`src/rtl/cp0_pkg.sv`:
```
// Shared CP0 register numbers, field positions and the reset PRId value.
// Also provides the SR/Cause packing helpers used by the read mux.
package cp0_pkg;

  localparam logic [4:0] CP0_SR    = 5'd12;
  localparam logic [4:0] CP0_CAUSE = 5'd13;
  localparam logic [4:0] CP0_EPC   = 5'd14;
  localparam logic [4:0] CP0_PRID  = 5'd15;

  localparam int IM_LO   = 10;
  localparam int IM_HI   = 15;
  localparam int EXL_BIT = 1;
  localparam int IE_BIT  = 0;

  localparam logic [31:0] PRID_DEFAULT = 32'h0000_3000;

  function automatic logic [31:0] pack_sr(input logic [5:0] im, input logic exl,
                                          input logic ie);
    logic [31:0] v;
    v = '0;
    v[IM_HI:IM_LO] = im;
    v[EXL_BIT]     = exl;
    v[IE_BIT]      = ie;
    return v;
  endfunction

  function automatic logic [31:0] pack_cause(input logic [5:0] ip);
    logic [31:0] v;
    v = '0;
    v[IM_HI:IM_LO] = ip;
    return v;
  endfunction

endpackage

```
`src/rtl/cp0_sync2.sv`:
```
// Two-flop synchroniser for the asynchronous device interrupt lines.
// Output is registered; a change on d appears on q after the second edge.
module cp0_sync2 #(
  parameter int WIDTH = 6
) (
  input  logic             clk,
  input  logic             rst,
  input  logic [WIDTH-1:0] d,
  output logic [WIDTH-1:0] q
);

  logic [WIDTH-1:0] meta_reg;
  logic [WIDTH-1:0] sync_reg;

  always_ff @(posedge clk or negedge rst) begin
    if (!rst) begin
      meta_reg <= '0;
      sync_reg <= '0;
    end else begin
      meta_reg <= d;
      sync_reg <= meta_reg;
    end
  end

  assign q = sync_reg;

endmodule

```
`src/rtl/cp0_unit.sv`:
```
// Coprocessor 0: SR, Cause, EPC, PRId plus hardware interrupt request.
// Handles mtc0/mfc0, interrupt entry (EPC capture, EXL set) and eret.
module cp0_unit
  import cp0_pkg::*;
#(
  parameter logic [31:0] PRID_VAL  = PRID_DEFAULT,
  parameter int          NUM_HWINT = 6
) (
  input  logic                 clk,
  input  logic                 rst,
  input  logic [29:0]          pc,
  input  logic [31:0]          din,
  input  logic [4:0]           sel,
  input  logic                 we,
  input  logic                 exl_set,
  input  logic                 exl_clr,
  input  logic [NUM_HWINT-1:0] hwint,
  output logic                 int_req,
  output logic [29:0]          epc,
  output logic [31:0]          dout
);

  logic [5:0]  im_reg, im_next;
  logic        exl_reg, exl_next;
  logic        ie_reg, ie_next;
  logic [29:0] epc_reg, epc_next;
  logic [NUM_HWINT-1:0] ip;

  cp0_sync2 #(.WIDTH(NUM_HWINT)) u_sync (
    .clk (clk),
    .rst (rst),
    .d   (hwint),
    .q   (ip)
  );

  // Later assignments override earlier ones, so the order here encodes the
  // priority: mtc0 < eret < interrupt entry.
  always_comb begin
    im_next  = im_reg;
    exl_next = exl_reg;
    ie_next  = ie_reg;
    epc_next = epc_reg;
    if (we && sel == CP0_SR) begin
      im_next  = din[IM_HI:IM_LO];
      exl_next = din[EXL_BIT];
      ie_next  = din[IE_BIT];
    end
    if (we && sel == CP0_EPC) begin
      epc_next = din[31:2];
    end
    if (exl_clr) begin
      exl_next = 1'b0;
    end
    if (exl_set) begin
      exl_next = 1'b1;
      epc_next = pc;
    end
  end

  always_ff @(posedge clk or negedge rst) begin
    if (!rst) begin
      im_reg  <= '0;
      exl_reg <= 1'b0;
      ie_reg  <= 1'b0;
      epc_reg <= '0;
    end else begin
      im_reg  <= im_next;
      exl_reg <= exl_next;
      ie_reg  <= ie_next;
      epc_reg <= epc_next;
    end
  end

  assign int_req = (|(ip & im_reg)) & ie_reg & ~exl_reg;
  assign epc     = epc_reg;

  always_comb begin
    dout = '0;
    case (sel)
      CP0_SR:    dout = pack_sr(im_reg, exl_reg, ie_reg);
      CP0_CAUSE: dout = pack_cause(ip);
      CP0_EPC:   dout = {epc_reg, 2'b00};
      CP0_PRID:  dout = PRID_VAL;
      default:   dout = '0;
    endcase
  end

endmodule

```
`config.mk`:
```
export PLATFORM = ihp-sg13g2
export DESIGN_NAME = cp0_unit
export DESIGN_NICKNAME = d
export VERILOG_FILES = /design/src/rtl/cp0_pkg.sv /design/src/rtl/cp0_sync2.sv /design/src/rtl/cp0_unit.sv
export SDC_FILE = /design/constraint.sdc
export NUM_CORES = 1
export LEC_CHECK = 0
export BUFFER_PORTS_ARGS = -buffer_cell sg13g2_buf_2
export CAP_MARGIN = 20
export CELL_PAD_IN_SITES_DETAIL_PLACEMENT = 1
export CELL_PAD_IN_SITES_GLOBAL_PLACEMENT = 2
export CORE_UTILIZATION = 32
export CTS_CLUSTER_SIZE = 5
export DETAILED_ROUTE_END_ITERATION = 10
export PLACE_DENSITY = 0.88
export REMOVE_ABC_BUFFERS = 1
export SYNTH_ARGS = -nofsm -noshare
export SYNTH_HDL_FRONTEND = slang
export SYNTH_SLANG_ARGS = --single-unit
```
`constraint.sdc`:
```
create_clock -name clk -period 1.9 [get_ports clk]
set_clock_uncertainty 0.05 [all_clocks]
set_input_delay 0.095 -clock clk [delete_from_list [all_inputs] [get_ports clk]]
set_output_delay 0.095 -clock clk [all_outputs]
set_load 0.02 [all_outputs]
```
==> impl_metrics.yaml, run 1 <==
cts:
  clock_latency_ns: 0.24
  htreeDepth: 3
  cts_buffers: 9
  cts_setup_buffers: 0
  cts_resized: 0
  cts_tree: "done"
  ctsLongestPathBuffers: 2
  clk_pin_slew_worst_paths_ns: 0.05
  root_buffer: "buf_4"
  clock_sinks: 50
yosys:
  synth_area_um2: 5350
  synth_comb_area_leader: "simple AND/OR/NAND/NOR gates"
  synthTopCellsByArea: "dfrbpq_1 (46%), or4_1 (8.4%), a22oi_1 (7.3%), nor2b_1 (5.9%), nand2b_1 (5.4%)"
  synthFlopType: "dfrbpq_1"
  synth_xor_area_share_pct: 0
  synthSimpleGateAreaFrac_pct: 31.6
  synth_top_area_share_pct: 45.8
  synth_cell_types: 20
  synth_compound_area_share_pct: 13.8
  synth_top_cell_by_area: "dfrbpq_1"
  syn_inst: 339
  ys_warn_count: 1
  synth-seq-cells: 50
  ys_seq_area_share_pct: 45.8
  synth_mux_area_share_pct: 3.73
  synth_area_per_cell_um2: 15.8
hold_path:
  hold_path.class: "in2reg"
grt:
  grt_max_degree: 9
  grt_usage_pct: 7.72
  antenna_found_initial: 0
  grt_first_pass_wirelength_um: 23400
  grt-ovfl-total: 0
  grt_pass1_vias: 3359
finish:
  fillers: 1190
  areaGrowthSynthToFinish_pct: 32.2
  largest_reg_flops: 30
  fin_util_pct: 44.1
  seqCellArea_um2: 2450
  final_cell_mix: "buf_2 (143), buf_1 (53), dfrbpq_1 (50)"
  multiInputGateArea_um2: 2630
  final_nets: 598
  diodes: 0
  layout_commonest_cell: "buf_2"
  drive_above_1_share_pct: 29.4
sta:
  tightestPinTransition_ns: 0.331
  fin_crit_ns: 1.40
  max_freq_mhz: 715
  maxSlewViolCount: 0
  hold_viol: 0
  finalSetupTns_ns: 0
  relSlewSlack_pct: 86.8
  drv_fanout: 0
  rsz0062_at_grt: "no"
  fin_crit_sh_pct: 73.6
  setup_viol: 0
  hold_ws_ns: 0.0202
pwr:
  switching_power_mw: 0.560
  power_frac_seq_pct: 63.5
  ir_drop_mv: 5.36
  p_per_area_nw_per_um2: 355
  switching_share_pct: 22.3
  internal_power_mw: 1.95
  p_clk_share_pct: 17.6
  pwr-share-comb_pct: 18.9
  p_leak_nw: 545
floorplan:
  rows: 33
  die_x_um: 164
  ioPinCount: 141
  taps: 0
  placeableCoreArea_um2: 16000
  initial_core_util_pct: 33.4
  die_h_um: 164
  die-area_um2: 27000
worst_setup_path:
  slowest_delay_ns: 0.27
  required_ns: 1.75
  path_buf_inv: 4
  crit_top_cell: "buf_2"
  cp_max_fo: 8
  critPathKind: "in2out"
  worst_path_max_delay_cell: "nand2b_1"
  cp_cell_sequence: "buf_2 -> nand2b_1 -> nor2_2 -> buf_2 -> buf_1 -> and2_1 -> buf_2"
  crit_family: "simple AND/OR/NAND/NOR gates"
  start_kind: "input pin"
  worstSetupEndpointType: "output port"
  worstPathArrival_ns: 1.25
detailed_routing:
  num_vias: 3038
  wirelength_um: 15500
  metal4_length_um: 125
  final_antenna_net_count: 0
  metal2Wirelength_um: 8270
  route.detailed.drc: 0
  drt-initial-drc-count: 137
  wl_metal3_um: 7140
  wire_per_inst_um: 29.7
  via_per_inst: 5.80
  first_pass_iters: 4
status:
  status: "complete, no violations"
flow_run:
  drv_cap: 0
placed_design:
  globalplace.congestion: 0.563
  hpwlAfterDp_um: 12600
  portBuffers: 140
worst reg2reg max path: stages (launching register included):
cell and delay (ns):
dfrbpq_1 0.22, nor2b_1 0.17, a22oi_1 0.09, nand3_1 0.06
cell usage after synthesis (2+ instances only):
cell / count
dfrbpq_1: 50
nand2b_1: 32
nand3_1: 32
a22oi_1: 36
nor2_1: 4
and2_1: 27
nor2b_1: 35
buf_2: 4
inv_1: 4
o21ai_1: 31
or4_1: 31
mux2_1: 11
a221oi_1: 2
a21oi_1: 4
buf_1: 30
nand3b_1: 2
area by class of cell:
| cell class | count | share of cell area [%] |
|---|---|---|
| multi-input cells | 251 | 37.2 |
| flip-flops and latches | 50 | 34.6 |
| repair buffers | 204 | 25.6 |
| clock buffers | 9 | 1.85 |
| clock inverters | 6 | 0.462 |
| inverters | 4 | 0.308 |
final timing paths:
kind | start | to | slack, ns | depth (start not counted)
worst max-delay path | sel[0] | dout[21] | 0.50 | 7
worst min-delay path | din[14] | im_reg[4] | 0.02 | 2
worst max register to register | epc[10] | epc[10] | 1.21 | 3
worst min register to register | u_sync.meta_reg[4] | u_sync.q[4] | 0.14 | 0
max in group asynchronous | rst | epc[9] | 1.21 | 3
min in group asynchronous | rst | epc[17] | 0.04 | 1
logic make-up after synthesis:
family,after synthesis
and+or+nand+nor,167
AOI/OAI and AO/OA,73
DFF,50
buffers and inverters,38
muxes,11
through the flow:
step / setup WS (ns) / area, µm² / cells / total power, mW
6_report: 0.501 / 7080 / 524 / 2.51
5_1_grt: 0.343 / 7080 / 524 / 2.62
4_1_cts: 0.448 / 7040 / 522 / 2.53
3_5_place_dp: 0.455 / 6780 / 501 / 2.08
3_3_place_gp: 0.479 / 6780 / 501 / 2.06
2_1_floorplan: -0.472 / 5100 / 305 / 1.84
power groups by stage:
stage | registers [mW] | clock network [mW] | logic, mW
final | 1.60 | 0.442 | 0.475
after global routing | 1.61 | 0.491 | 0.518
after CTS | 1.60 | 0.457 | 0.476
after detailed placement | 1.61 | 0 | 0.468
after global placement | 1.61 | 0 | 0.451
after floorplan | 1.64 | 0 | 0.195
repair_timing:
item	CTS	global route
hold endpoints to repair	6	2
setup endpoints to repair	0	0
hold buffers	6	2
routing by layer:
layer	vias to the layer above	GRT usage [%]	part of all wire [%]
Metal3	23	12.6	46
Metal4	2	0.102	0.80
Metal1	1627	-	-
Metal5	-	0	0.084
Metal2	1386	18.8	53
(Power assumes the default switching activity.)
==> inputs of run 2 (changes only) <==
--- a/config.mk
+++ b/config.mk
@@ -9,10 +9,10 @@
 export CAP_MARGIN = 20
 export CELL_PAD_IN_SITES_DETAIL_PLACEMENT = 1
 export CELL_PAD_IN_SITES_GLOBAL_PLACEMENT = 2
-export CORE_UTILIZATION = 32
+export CORE_UTILIZATION = 27
 export CTS_CLUSTER_SIZE = 5
 export DETAILED_ROUTE_END_ITERATION = 10
-export PLACE_DENSITY = 0.88
+export PLACE_DENSITY = 0.79
 export REMOVE_ABC_BUFFERS = 1
 export SYNTH_ARGS = -nofsm -noshare
 export SYNTH_HDL_FRONTEND = slang
==> constraint.sdc (replaced) <==
create_clock -name clk -period 1.18 [get_ports clk]
set_clock_uncertainty 0.05 [all_clocks]
set_input_delay 0.059 -clock clk [delete_from_list [all_inputs] [get_ports clk]]
set_output_delay 0.059 -clock clk [all_outputs]
set_load 0.02 [all_outputs]
==> run 2 against run 1 <==
Cell count up 1.7%. Flip-flop and latch count unchanged. Die area up 14%. Final area up 2.9%. Sequential power up 61%. Sequential share of layout area down 0.97 points. Via count up 2.1%. Utilization down 5.9 points. Clock-buffer cell count unchanged. Global-route usage down 0.68 points. Total power up 75%. Critical path depth down 1. Largest power group unchanged.
==> impl_metrics.yaml, run 2 (synthesis results as in run 1) <==
detailed_routing:
  wire_per_inst_um: 30.2
  drt-initial-drc-count: 96
  wirelength_um: 16100
  route.detailed.drc: 0
  final_antenna_net_count: 0
  first_pass_iters: 4
  via_per_inst: 5.82
  num_vias: 3103
cts:
  htreeDepth: 3
  clk_pin_slew_worst_paths_ns: 0.03
  cts_buffers: 9
  root_buffer: "buf_8"
  cts_tree: "done"
  clock_sinks: 50
  ctsLongestPathBuffers: 2
  cts_resized: 0
  clock_latency_ns: 0.18
floorplan:
  ioPinCount: 141
  die_h_um: 176
  rows: 36
  placeableCoreArea_um2: 19100
  initial_core_util_pct: 28.1
  die_x_um: 176
  taps: 0
  die-area_um2: 30900
worst_setup_path:
  start_kind: "input pin"
  worstPathArrival_ns: 0.89
  critPathKind: "in2out"
  crit_family: "simple AND/OR/NAND/NOR gates"
  crit_top_cell: "buf_2"
  path_buf_inv: 3
  worst_path_max_delay_cell: "buf_1"
  worstSetupEndpointType: "output port"
  cp_cell_sequence: "buf_2 -> nand2b_1 -> nor2_2 -> buf_1 -> and2_1 -> buf_2"
  slowest_delay_ns: 0.18
  cp_max_fo: 8
  required_ns: 1.07
finish:
  final_nets: 607
  drive_above_1_share_pct: 31.9
  final_cell_area_um2: 7280
  multiInputGateArea_um2: 2630
  layout_commonest_cell: "buf_2"
  seqCellArea_um2: 2450
  fillers: 1407
  largest_reg_flops: 30
  final_cell_mix: "buf_2 (154), dfrbpq_1 (50), buf_1 (48)"
  areaGrowthSynthToFinish_pct: 36.0
  diodes: 0
grt:
  grt-ovfl-total: 0
  grt_max_degree: 9
  antenna_found_initial: 0
  grt_usage_pct: 7.04
  grt_first_pass_wirelength_um: 24700
  grt_pass1_vias: 3488
sta:
  maxSlewViolCount: 0
  hold_ws_ns: 0.0300
  setup_viol: 0
  fin_crit_ns: 0.996
  rsz0062_at_grt: "no"
  max_freq_mhz: 1000
  hold_viol: 0
  fin_crit_sh_pct: 84.4
  tightestPinTransition_ns: 0.233
  drv_fanout: 0
  relSlewSlack_pct: 90.7
pwr:
  power_frac_seq_pct: 58.7
  p_clk_share_pct: 23.5
  p_leak_nw: 730
  p_per_area_nw_per_um2: 604
  switching_power_mw: 0.947
  internal_power_mw: 3.45
  pwr-share-comb_pct: 17.8
  ir_drop_mv: 9.68
  switching_share_pct: 21.5
hold_path:
  hold_path.class: "in2reg"
status:
  status: "complete, no violations"
placed_design:
  globalplace.congestion: 0.551
  hpwlAfterDp_um: 13300
  portBuffers: 140
  placed_area_um2: 6940
flow_run:
  drv_cap: 0
[run 2: cell count changes in the layout (fill, tap and decap cells not counted)]
| cell | delta |
|---|---|
| dlygate4sd3_1 | -2 |
| buf_8 | +11 |
| buf_4 | -6 |
| buf_2 | +11 |
| buf_1 | -5 |
[run 2: metrics by stage]
stage / cells / power, mW / TNS (ns) / utilization [%] / setup slack [ns]
2_1_floorplan: 305 / 2.96 / -65.51 / - / -1.13
3_3_place_gp: 512 / 3.35 / 0 / 36.4 / 0.126
3_5_place_dp: 512 / 3.37 / 0 / 36.4 / 0.0868
4_1_cts: 533 / 4.44 / 0 / 38.2 / 0.143
5_1_grt: 533 / 4.58 / 0 / 38.2 / 0.0645
6_report: 533 / 4.39 / 0 / 38.2 / 0.184
[run 2: repair_timing]
item / CTS / global route
hold endpoints to repair: 6 / 0
setup buffers: 0 / 0
hold buffers: 6 / 0
[run 2: area by class of cell]
cell class,count,area share (%)
inverters,4,0.299
clock buffers,9,2.92
multi-input cells,251,36.1
flip-flops and latches,50,33.6
clock inverters,6,0.449
repair buffers,213,26.6
[run 2: layer usage]
layer | global-route usage (%) | wire length [µm] | vias up
Metal5 | 0 | 0 | -
Metal2 | 17.9 | 8910 | 1438
Metal3 | 11.0 | 7090 | 12
Metal1 | - | - | 1653
Metal4 | 0.117 | 101 | 0
[run 2: power by group through the flow]
stage                     sequential (mW)  clock, mW  combinational (mW)
after floorplan                      2.65          0               0.313
after global placement               2.60          0               0.755
after detailed placement             2.60          0               0.774
after CTS                            2.58       1.07               0.787
after global routing                 2.60       1.12               0.859
final                                2.58       1.03               0.780
[run 2: path summary, 6_finish.rpt]
kind	from	end	slack [ns]	cells after the start
setup / recovery	sel[0]	dout[17]	0.18	6
setup reg to reg	epc[13]	epc[13]	0.51	3
hold / removal	din[0]	ie_reg	0.03	2
min in group asynchronous	rst	epc[4]	0.10	1
hold reg to reg	u_sync.meta_reg[2]	u_sync.q[2]	0.15	0
max in group asynchronous	rst	epc[20]	0.67	3
[run 2: worst register-to-register path: cells and delay by family (launching register included)]
family,cells,stage delay (ns)
and+or+nand+nor,2,0.21
DFF,1,0.20
AOI/OAI and AO/OA,1,0.09
